===== config.mk =====
export PLATFORM = asap7
export DESIGN_NAME = maxnet_loader
export DESIGN_NICKNAME = d
export VERILOG_FILES = /design/src/rtl/maxnet_pkg.sv /design/src/rtl/index_decoder.sv /design/src/rtl/maxnet_loader.sv
export SDC_FILE = /design/constraint.sdc
export NUM_CORES = 1
export LEC_CHECK = 0
export BUFFER_PORTS_ARGS = -buffer_cell BUFx2_ASAP7_75t_R
export CORE_AREA = 1 1 17.1 10.9
export CORNER = TC
export CTS_CLUSTER_DIAMETER = 8
export DETAILED_ROUTE_END_ITERATION = 8
export DIE_AREA = 0 0 18.1 11.9
export GPL_ROUTABILITY_DRIVEN = 0
export PLACE_DENSITY = 0.76
export REMOVE_ABC_BUFFERS = 1
export SLEW_MARGIN = 15
export SYNTH_ARGS = -nofsm -noshare
export SYNTH_HDL_FRONTEND = slang
export SYNTH_HIERARCHICAL = 1
export SYNTH_MINIMUM_KEEP_SIZE = 0
export SYNTH_SLANG_ARGS = --single-unit
export TNS_END_PERCENT = 10

===== constraint.sdc =====
# times in ps, capacitances in fF
create_clock -name clk -period 235 [get_ports clk]
set_input_delay 23.5 -clock clk [delete_from_list [all_inputs] [get_ports clk]]
set_output_delay 23.5 -clock clk [all_outputs]
set_load 2 [all_outputs]

===== src/rtl/maxnet_pkg.sv =====
// Shared constants and FSM encoding for the 4-neuron MaxNet loader.
// Sizing is fixed at four neurons; only the data width is a parameter of the top.
package maxnet_pkg;

   localparam int N_NEURONS     = 4;
   localparam int IDX_W         = 2;
   localparam int DEFAULT_WIDTH = 10;

   localparam int STATE_W = 2;

   localparam logic [STATE_W-1:0] ST_LOAD   = 2'd0;
   localparam logic [STATE_W-1:0] ST_START  = 2'd1;
   localparam logic [STATE_W-1:0] ST_RUN    = 2'd2;
   localparam logic [STATE_W-1:0] ST_REPORT = 2'd3;

   typedef logic [IDX_W-1:0]     idx_t;
   typedef logic [N_NEURONS-1:0] onehot_t;

endpackage


===== src/rtl/index_decoder.sv =====
// 2-to-4 one-hot decoder, purely combinational (zero latency).
// Used for both slot load enables and the reported winner.
module index_decoder
   import maxnet_pkg::*;
(
   input  logic [IDX_W-1:0]     idx,
   output logic [N_NEURONS-1:0] onehot
);

   always_comb begin
      onehot      = '0;
      onehot[idx] = 1'b1;
   end

endmodule


===== src/rtl/maxnet_loader.sv =====
// MaxNet loader: four handshaked words -> x1..x4, start pulse, wait finish, report winner.
// Latency: x updates on the accept edge; start one cycle after 4th accept; result one cycle after finish.
// Backpressure: in_ready only in LOAD; MAXNET_LOADER_SM_CONV_EN enables sign-magnitude input conversion.
module maxnet_loader
   import maxnet_pkg::*;
#(
   parameter int WIDTH = DEFAULT_WIDTH
) (
   input  logic                 clk,
   input  logic                 rst_n,
   input  logic                 in_valid,
   output logic                 in_ready,
   input  logic [WIDTH-1:0]     in_data,
   output logic [N_NEURONS-1:0] load_en,
   output logic [WIDTH-1:0]     x1,
   output logic [WIDTH-1:0]     x2,
   output logic [WIDTH-1:0]     x3,
   output logic [WIDTH-1:0]     x4,
   output logic                 start,
   input  logic                 finish,
   input  logic [IDX_W-1:0]     winner_idx,
   output logic                 result_valid,
   output logic [N_NEURONS-1:0] winner_onehot,
   output logic [WIDTH-1:0]     winner_value
);

   logic [STATE_W-1:0]  state;
   logic [STATE_W-1:0]  state_nxt;
   idx_t                cnt;
   logic [WIDTH-1:0]    raw [N_NEURONS];
   logic [WIDTH-1:0]    conv_dat;
   logic                xfer;
   logic                win_take;
   onehot_t             cnt_dec;
   onehot_t             win_dec;

   index_decoder u_load_dec (
      .idx    (cnt),
      .onehot (cnt_dec)
   );

   index_decoder u_win_dec (
      .idx    (winner_idx),
      .onehot (win_dec)
   );

   assign in_ready     = (state == ST_LOAD);
   assign xfer         = in_valid && in_ready;
   assign load_en      = xfer ? cnt_dec : '0;
   assign start        = (state == ST_START);
   assign result_valid = (state == ST_REPORT);
   // finish is only trusted in RUN: the done checker flags all-zero registers as done.
   assign win_take     = (state == ST_RUN) && finish;

`ifdef MAXNET_LOADER_SM_CONV_EN
   // Negative zero falls out naturally: 0 - 0 = 0.
   assign conv_dat = in_data[WIDTH-1] ? ({WIDTH{1'b0}} - {1'b0, in_data[WIDTH-2:0]})
                                      : in_data;
`else
   assign conv_dat = in_data;
`endif

   always_comb begin
      state_nxt = state;
      case (state)
         ST_LOAD:   if (xfer && (cnt == idx_t'(N_NEURONS - 1))) state_nxt = ST_START;
         ST_START:  state_nxt = ST_RUN;
         ST_RUN:    if (finish) state_nxt = ST_REPORT;
         ST_REPORT: state_nxt = ST_LOAD;
         default:   state_nxt = ST_LOAD;
      endcase
   end

   always_ff @(posedge clk or negedge rst_n) begin
      if (!rst_n) begin
         state         <= ST_LOAD;
         cnt           <= '0;
         x1            <= '0;
         x2            <= '0;
         x3            <= '0;
         x4            <= '0;
         winner_onehot <= '0;
         winner_value  <= '0;
         for (int i = 0; i < N_NEURONS; i++) raw[i] <= '0;
      end else begin
         state <= state_nxt;
         if (xfer) begin
            cnt      <= cnt + 1'b1;
            raw[cnt] <= in_data;
            if (cnt_dec[0]) x1 <= conv_dat;
            if (cnt_dec[1]) x2 <= conv_dat;
            if (cnt_dec[2]) x3 <= conv_dat;
            if (cnt_dec[3]) x4 <= conv_dat;
         end
         if (win_take) begin
            winner_onehot <= win_dec;
            winner_value  <= raw[winner_idx];
         end
      end
   end

endmodule


==> out/qor.txt, run 1 <==
=====================================================================================
1st-iter DRT viols                                                                168
Reg2Reg Launch Point                                                           cnt[0]
Combinational family with the most area after synthesis                  simple AND/OR/NAND/NOR gates
Finished Layout Cells                                                             767
Pre-CTS setup slack                                                           1.64 ps
Routed M2 length                                                               588 um
Achievable Freq                                                              3510 MHz
Number of endpoints with negative hold slack in the final report                    0
Max_cap viols                                                                       0
Worst-case reg-to-reg path depth                                                    7
Mapped Area                                                                  70.6 um2
Residual DRC count                                                                  0
Initial Util                                                                    45.3%
Area of all sequential standard cells                                        37.1 um2
Destination of the worst register-to-register timing path                       x4[7]
Final wirelength                                                              1.55 mm
Peak fanout along the critical path                                                 5
Class of the tightest hold or removal check                                    in2reg
Total length of routed M4 wires                                                213 um
M3 layer usage reported by global route                                         16.4%
Critical path launch point type                                             flip-flop
Fillers                                                                           788
CTS tree                                                                         done
Parity-gate share of the synthesized area counting xor and xnor cells          0.454%
Antenna diodes                                                                      0
Kind of end point of the critical path                                   primary output
Worst EP arrival                                                               261 ps
Number of placed instances with taps included                                     723
M3 wire length                                                                 710 um
Syn Inst Count                                                                    481
Avg Inst Size Synth                                                         0.147 um2
GRT Total Usage                                                                 8.81%
Clock buffer count from CTS                                                         9
M2 Resource Use GR                                                              21.9%
Buffer cell driving the clock tree root                                         BUFx4
Share of the clock period used by the worst path                                 121%
Adder-cell share of the synthesized area                                           0%
Slew Limit Fails                                                                    0
WL/cell                                                                       2.02 um
Level count of the clock H-tree                                                     3
Maximum VDD drop                                                              9.72 mV
ANT nets after route                                                                0
Final Net Count                                                                   706
Final critical-path required period                                            285 ps
Combined area of the multi-input logic cells                                 25.5 um2
Buffer depth of the longest clock path                                              2
Power density normalized to cell area                                    29900 nW/um2
Number of cells on the worst hold path                                              3
Leak pwr                                                                      61.5 nW
Total setup violations reported at the end of the flow                             62
Final total negative setup slack                                              -613 ps
GRT overflow                                                                        0
Instance area after placement                                                82.3 um2
Tightest slew margin relative to the limit                                      53.2%
Clock-pin slew of the registers on the worst-case setup and hold paths          30 ps
Final worst setup slack                                                      -49.9 ps
Layout Area Growth over Synthesis                                               24.6%
Transition time at the pin with the least slew margin                          150 ps
Data required time of the worst path                                           212 ps
Share of cells above drive strength 1                                           37.8%
Share of synthesized area occupied by flip-flops and latches                    52.6%
Core area                                                                     156 um2
Slack of the worst reg-to-reg path                                             -16 ps
Vias in the first global route                                                   4685
Setup Skew                                                                    4.34 ps
I/O pin total                                                                      77
Clock network latency to the later pin of the worst-skew pair                   66 ps
Category of the most critical setup path                                      reg2out
Routed vias/inst                                                                 6.69
DRT Pass-1 Iters                                                                    4
Number of sinks handled by clock tree synthesis                                    98
Top Usage Layer GRT                                                                M2
Simple-gate share of the synthesized area                                       18.3%
Yosys warning total                                                                34
Die Wd                                                                        18.1 um
Endpoint, Worst Hold                                                            x3[0]
Port Buffers                                                                       76
Final standard cell area without fillers                                     88.0 um2
Total via count in the routed design                                             5129
Failing checks                                                           negative setup slack
Die height                                                                    11.9 um
Placed wire-length estimate after detailed placement                          1.09 mm
Number of cell rows                                                                36
Status                                                                   finished, violations left
Maximum number of pins on one net before global-route repair                       33
Count of different cell masters after synthesis                                    29
Flop and latch count out of synthesis                                              98
Compound-Gate Fraction of Synth Area                                            17.2%
Area enclosed by the die boundary                                             215 um2
Hold path startpoint                                                       in_data[0]
M4 Use GR                                                                       3.62%
Wire length of the first global-routing pass                                  2.40 mm
Unrepaired setup endpoints after global routing                                  true
=====================================================================================
-- cells in the mapped netlist (all sizes together) --
library cell / count / area share (%)
INV: 100 / 6.3
DFFASRHQN: 98 / 53
AO21: 70 / 9.6
NOR2: 68 / 8.5
OA21: 35 / 5.1
BUF: 32 / 5.1
OR4: 21 / 3.0
AND4: 15 / 2.3
NAND2: 13 / 1.7
OA222: 10 / 2.5
OR3: 6 / 0.74
AND2: 5 / 0.78
AND5: 2 / 0.83
AND3: 1 / 0.12
NAND3: 1 / 0.23
OR2: 1 / 0.12
TIEHI: 1 / 0.062
XNOR2: 1 / 0.23
XOR2: 1 / 0.23
-- where the power goes --
group | switching, mW | internal, mW
logic | 0.629 | 0.716
clock network | 0.163 | 0.0901
registers | 0.163 | 0.865
-- critical path, cell delays in order (launching register included) --
cell	delay (ps)
DFFASRHQNx1	71
INVx2	24
AND2x2	24
AND4x2	41
BUFx6f	20
BUFx6f	15
-- timing repair --
| item | in CTS | in global routing |
|---|---|---|
| setup buffers | 11 | 5 |
| hold buffers | 13 | 0 |
| endpoints found under the hold margin | 83 | 0 |
| pin swaps | 4 | 8 |
| setup endpoints to repair | 16 | 68 |
| gates cloned | 1 | 0 |
| resized for setup | 23 | 26 |
-- cells in the final DEF (no fill, tap or decap), drive strengths merged --
cell       count
AND2           5
OA21          35
OR4           21
XOR2           1
NOR2          68
BUF          145
TIEHI         98
NAND3          1
INV          104
OR2            1
AND3           1
AO21          70
AND4          15
OR3            6
XNOR2          1
OA222         10
NAND2         13
DFFASRHQN     98
AND5           2
-- layout make-up --
cell class / instances / share of cell area (%)
clock buffer: 12 / 1.29
timing repair buffer: 133 / 14.7
tie: 98 / 4.87
inverter: 100 / 5.09
multi-input combinational: 250 / 29.0
tap: 72 / 2.39
clock inverter: 4 / 0.381
sequential: 98 / 42.2
-- worst max-delay path by stage --
stage	slack (ps)	end	start	depth (start not counted)
final	-50	load_en[3]	cnt[0]	5
after global routing	-58	load_en[3]	cnt[0]	5
after CTS	-47	load_en[3]	cnt[0]	5
after detailed placement	2	raw[11]	state[0]	4
after global placement	8	x4[7]	cnt[0]	6
after floorplan	-112	x2[0]	cnt[1]	6
-- metrics by stage --
stage	utilization [%]	total power, mW	hold WS (ps)
detailed placement	52.8	2.28	41.8
global placement	52.8	2.26	42.1
CTS	55.6	2.59	4.27
global route	56.4	2.72	2.07
floorplan	-	1.90	2.34
finish	56.4	2.63	4.75
-- metal layers --
metal  share of wire (%)  vias up
M3                    46      389
M7                     0        -
M2                    38     2834
M5                   2.3        0
M1                     -     1864
M6                     0        0
M4                    14       42
-- state kept, by name, summed over array words and instances (netlist names) --
signal,count
winner_value,10
x2,10
cnt,2
state,2
winner_onehot,4
x4,10
x3,10
raw,40
x1,10
-- kinds of logic (layout without fill, tap and decap cells) --
logic type             after synthesis  count (layout)
AND/OR/NAND/NOR                    133             133
buffers and inverters              132             249
AO/OA/AOI/OAI                      115             115
flip-flops                          98              98
XOR/XNOR                             2               2
other                                1              98
(Power assumes the default switching activity.)
==> run 2, diff against run 1 <==
Settings changed: REMOVE_ABC_BUFFERS 1 to default.
==> run 2 against run 1 <==
The run still ends with negative setup slack unresolved. First-iteration DRC count shrank 29%. Maximum frequency grew 0.54%. Worst setup slack better by 1.5 ps. Sequential cell count did not move. Largest cell class unchanged. Register-to-register slack got worse by 15 ps. Die area did not move.
==> out/qor.txt, run 2 (synthesized netlist as in run 1, its figures left out) <==
=====================================================================================
CTS tree                                                                         done
Status                                                                   finished, violations left
Level count of the clock H-tree                                                     3
Pre-CTS setup slack                                                           5.21 ps
1st-iter DRT viols                                                                120
Buffers & Inverters on Critical Path                                                3
Transition time at the pin with the least slew margin                          105 ps
Kind of end point of the critical path                                   primary output
Slew Limit Fails                                                                    0
Die height                                                                    11.9 um
Final Net Count                                                                   706
I/O pin total                                                                      77
GRT overflow                                                                        0
Layout Area Growth over Synthesis                                               25.4%
Total via count in the routed design                                             5110
Reg with most FFs                                                                 raw
Critical path's slowest cell                                              DFFASRHQNx1
Total setup violations reported at the end of the flow                             70
Buffer cell driving the clock tree root                                         BUFx4
Final wirelength                                                              1.59 mm
Port Buffers                                                                       76
Clock buffer count from CTS                                                         9
Destination of the worst register-to-register timing path                       x1[7]
Buffer depth of the longest clock path                                              2
Achievable Freq                                                              3530 MHz
Number of cell rows                                                                36
Clock-pin slew of the registers on the worst-case setup and hold paths          29 ps
Area enclosed by the die boundary                                             215 um2
Vias in the first global route                                                   4753
Unrepaired setup endpoints after global routing                                  true
Peak fanout along the critical path                                                 3
Residual DRC count                                                                  0
Data required time of the worst path                                           212 ps
Die Wd                                                                        18.1 um
Class of the tightest hold or removal check                                  in2async
Setup Skew                                                                    5.66 ps
Share of cells above drive strength 1                                           38.3%
Critical path launch point type                                             flip-flop
Final worst setup slack                                                      -48.4 ps
Antenna diodes                                                                      0
GRT Total Usage                                                                 9.09%
Placed wire-length estimate after detailed placement                          1.11 mm
Crit-path max cell delay                                                        76 ps
DRT Pass-1 Iters                                                                    3
Share of the clock period used by the worst path                                 121%
Failing checks                                                           negative setup slack
Maximum number of pins on one net before global-route repair                       43
Maximum VDD drop                                                              8.96 mV
Routed vias/inst                                                                 6.66
Crit-path leading delay family                                             flip-flops
Max FFs per register                                                               40
Max_cap viols                                                                       0
Worst setup startpoint                                                         cnt[1]
Slack of the worst reg-to-reg path                                             -31 ps
Core area                                                                     156 um2
WL/cell                                                                       2.07 um
Highest-count cells in the layout ignoring fill and taps                 98 x DFFASRHQNx1, 98 x TIEHIx1, 95 x INVx1
Wire length of the first global-routing pass                                  2.44 mm
Category of the most critical setup path                                      reg2out
Worst EP arrival                                                               260 ps
Power density normalized to cell area                                    30200 nW/um2
Worst path cell trace                                                    INVx4 > AND2x4 > AND4x2 > BUFx12f > BUFx6f
Number of endpoints with negative hold slack in the final report                    0
ANT nets after route                                                                0
Clock network latency to the later pin of the worst-skew pair                   67 ps
Worst-case reg-to-reg path depth                                                    9
Tightest slew margin relative to the limit                                      67.1%
Leak pwr                                                                      63.2 nW
Final standard cell utilization of the core                                     56.8%
Final critical-path required period                                            283 ps
Reg2Reg Launch Point                                                           cnt[1]
Number of sinks handled by clock tree synthesis                                    98
Initial Util                                                                    45.3%
=====================================================================================
-- run 2: changes by cell type in the layout (fill, tap and decap cells not counted), moves of 2 or more --
cell,before,now
BUFx2,85,81
BUFx10,0,3
INVx4,1,3
OR3x1,6,4
OR3x2,0,2
INVx2,4,2
-- run 2: repair_timing --
action                                  4_1_cts  5_1_grt
cloned                                        1        1
gates resized for setup                      25       28
pin swaps                                     4        8
hold buffers                                 13        0
endpoints found under the setup margin        9       90
hold endpoints to repair                     71        0
setup buffers                                 9        8
-- run 2: how the worst max path moves through the flow --
stage / end / slack [ps] / cells after the start
global route: load_en[3] / -57 / 5
CTS: load_en[3] / -48 / 5
finish: load_en[3] / -48 / 5
global placement: load_en[3] / 7 / 5
floorplan: x2[0] / -9 / 9
detailed placement: raw[19] / 5 / 4
-- run 2: final cells by class --
class                      instances  area, um2
inverter                         100       4.53
clock inverter                     4      0.379
timing repair buffer             133       13.0
tie                               98       4.29
fill                             775       67.3
tap                               72       2.10
multi-input combinational        250       25.6
clock buffer                      12       1.50
sequential                        98       37.1
-- run 2: layer usage --
layer	vias to the layer above	wire length [um]	track usage, %
M7	-	0	0
M6	0	0	0
M5	0	40	1.65
M4	53	215	3.40
M3	388	716	16.5
M2	2805	619	23.3
M1	1864	-	-
-- run 2: power breakdown --
part	internal, mW	switching, mW	leakage (nW)	total [mW]
Clock	0.129	0.171	2.39	0.300
Combinational	0.718	0.630	43.4	1.35
Sequential	0.865	0.164	17.4	1.03
-- run 2: per-stage QoR --
step	instance area (um2)	power, mW	hold WS, ps	cells	setup TNS (ps)
2_1_floorplan	75.2	2.00	2.34	578	-227
3_3_place_gp	82.0	2.25	34.8	719	0
3_5_place_dp	82.0	2.28	34.7	719	0
4_1_cts	86.6	2.62	6.70	758	-521
5_1_grt	88.6	2.77	4.39	767	-1456
6_report	88.6	2.68	3.45	767	-1068
-- run 2: worst register-to-register path, delay by kind of cell, from the launching register on --
family | cells | stage delay [ps]
buf+inv | 5 | 100
flops | 1 | 73
simple gates | 3 | 63
compound gates | 1 | 27
==> run 3, diff against run 2 <==
Settings changed: CORE_AREA 1 1 17.1 10.9 to 2 2 17.5 11.6, DIE_AREA 0 0 18.1 11.9 to 0 0 19.5 13.6, PLACE_DENSITY 0.76 to 0.8.
==> run 3 against run 2 <==
The flow still finishes with violations (negative setup slack). Clock power is 5% lower. Via count rose by 0.18%. Core utilization grew 5.5 points. Sequential share of layout area is 0.083 points higher. Clock skew decreased by 0.63 ps. Die area is 23% higher. Power fell by 0.43%. Largest cell class unchanged.
==> out/qor.txt, run 3 (synthesized netlist as in run 1, its figures left out) <==
=====================================================================================
Clock share of power                                                            10.6%
Data required time of the worst path                                           212 ps
Port Buffers                                                                       76
Final worst setup slack                                                      -49.9 ps
Peak fanout along the critical path                                                 6
Highest-count cells in the layout ignoring fill and taps                 98 x DFFASRHQNx1, 98 x TIEHIx1, 95 x INVx1
Final standard cell area without fillers                                     88.4 um2
Final worst hold slack                                                        6.86 ps
Destination of the worst register-to-register timing path                       x4[6]
Antenna diodes                                                                      0
Comb pwr share                                                                  50.7%
Switching power summed over all nets                                         0.970 mW
Unrepaired setup endpoints after global routing                                  true
Slack of the worst reg-to-reg path                                             -27 ps
Total via count in the routed design                                             5119
1st-iter DRT viols                                                                188
Residual DRC count                                                                  0
Critical path launch point type                                             flip-flop
Max_cap viols                                                                       0
GRT Total Usage                                                                 7.29%
Initial Util                                                                    49.8%
Total power after layout                                                      2.67 mW
Buffer depth of the longest clock path                                              2
Layout Area Growth over Synthesis                                               25.2%
Wire length of the first global-routing pass                                  2.49 mm
Transition time at the pin with the least slew margin                          147 ps
Buffer cell driving the clock tree root                                         BUFx4
Clock buffer count from CTS                                                         9
Number of endpoints with negative hold slack in the final report                    0
Setup Skew                                                                    5.03 ps
Tightest slew margin relative to the limit                                      53.9%
Clock-pin slew of the registers on the worst-case setup and hold paths          31 ps
Final Net Count                                                                   711
Pre-CTS setup slack                                                          -3.53 ps
Maximum number of pins on one net before global-route repair                       44
Kind of end point of the critical path                                   primary output
Vias in the first global route                                                   4658
I/O pin total                                                                      77
Final wirelength                                                              1.63 mm
Category of the most critical setup path                                      reg2out
Area enclosed by the die boundary                                             265 um2
Total setup violations reported at the end of the flow                             47
Failing checks                                                           negative setup slack
Final total negative setup slack                                              -643 ps
Routed vias/inst                                                                 6.67
Worst setup startpoint                                                         cnt[0]
Final critical-path required period                                            285 ps
Power density normalized to cell area                                    30200 nW/um2
ANT nets after route                                                                0
Clock network latency to the later pin of the worst-skew pair                   67 ps
WL/cell                                                                       2.13 um
Share of cells above drive strength 1                                           38.7%
Core area                                                                     142 um2
Status                                                                   finished, violations left
Worst-case reg-to-reg path depth                                                    8
Class of the tightest hold or removal check                                  in2async
GRT overflow                                                                        0
Reg with most FFs                                                                 raw
Max FFs per register                                                               40
Finished Layout Cells                                                             768
Slew Limit Fails                                                                    0
Maximum VDD drop                                                              8.38 mV
Number of placed instances with taps included                                     717
Die height                                                                    13.6 um
Number of cell rows                                                                34
Termination of the worst setup path                                        load_en[3]
Level count of the clock H-tree                                                     3
Internal Power                                                                1.70 mW
Fraction of power consumed by sequential logic                                  38.7%
DRT Pass-1 Iters                                                                    4
CTS tree                                                                         done
Achievable Freq                                                              3510 MHz
Placed wire-length estimate after detailed placement                          1.15 mm
Switching power as a share of total power                                       36.4%
Die Wd                                                                        19.5 um
Worst EP arrival                                                               261 ps
Reg2Reg Launch Point                                                           cnt[0]
Leak pwr                                                                      62.3 nW
Number of sinks handled by clock tree synthesis                                    98
Instance area after placement                                                81.8 um2
Share of the clock period used by the worst path                                 121%
Final standard cell utilization of the core                                     62.3%
=====================================================================================
==> run 3: cell types whose count changed in the layout (fill, tap and decap cells not counted), sizes merged <==
cell	change
BUF	+4
INV	+1
==> run 3: what timing repair did <==
action                     CTS  global route
resized for setup           24            25
setup endpoints to repair   19            76
setup buffers                7            14
gates cloned                 1             1
hold endpoints to repair    81             0
hold buffers                13             0
pin swaps                    0             5
==> run 3: final cells by class <==
type	instances	area, um2
Fill cell	683	53.4
Clock inverter	5	0.437
Multi-Input combinational cell	250	25.7
Timing Repair Buffer	138	13.0
Tap cell	68	1.98
Sequential cell	98	37.1
Clock buffer	11	1.30
Tie cell	98	4.29
Inverter	100	4.53
==> run 3: worst max-delay path, stage by stage, from the launching register on <==
cell	delay (ps)
DFFASRHQNx1	70
INVx2	26
AND2x4	22
AND4x2	39
BUFx12f	20
BUFx6f	15
==> run 3: worst min-delay path by stage <==
stage / from / endpoint / slack [ps] / depth (start not counted)
6_report: rst_n / cnt[1] / 7 / 4
5_1_grt: in_data[9] / x2[9] / 6 / 3
4_1_cts: in_data[9] / x2[9] / 6 / 3
3_5_place_dp: rst_n / winner_value[4] / 43 / 1
3_3_place_gp: rst_n / winner_value[5] / 42 / 1
2_1_floorplan: rst_n / cnt[0] / 2 / 0
==> run 3: metal layers <==
layer	up-vias	track usage [%]	wire [um]	share of wire, %
M3	385	13.3	732	45
M1	1874	-	-	-
M5	0	1.60	50	3.1
M4	54	3.22	255	16
M7	-	0	0	0
M6	0	0	0	0
M2	2806	17.5	594	36
==> run 3: power by group through the flow <==
stage               Sequential [mW]  Clock, mW  Combinational (mW)
floorplan                      1.02          0               0.977
global placement               1.04          0                1.22
detailed placement             1.05          0                1.23
CTS                            1.03      0.285                1.29
global route                   1.05      0.298                1.42
finish                         1.03      0.284                1.35
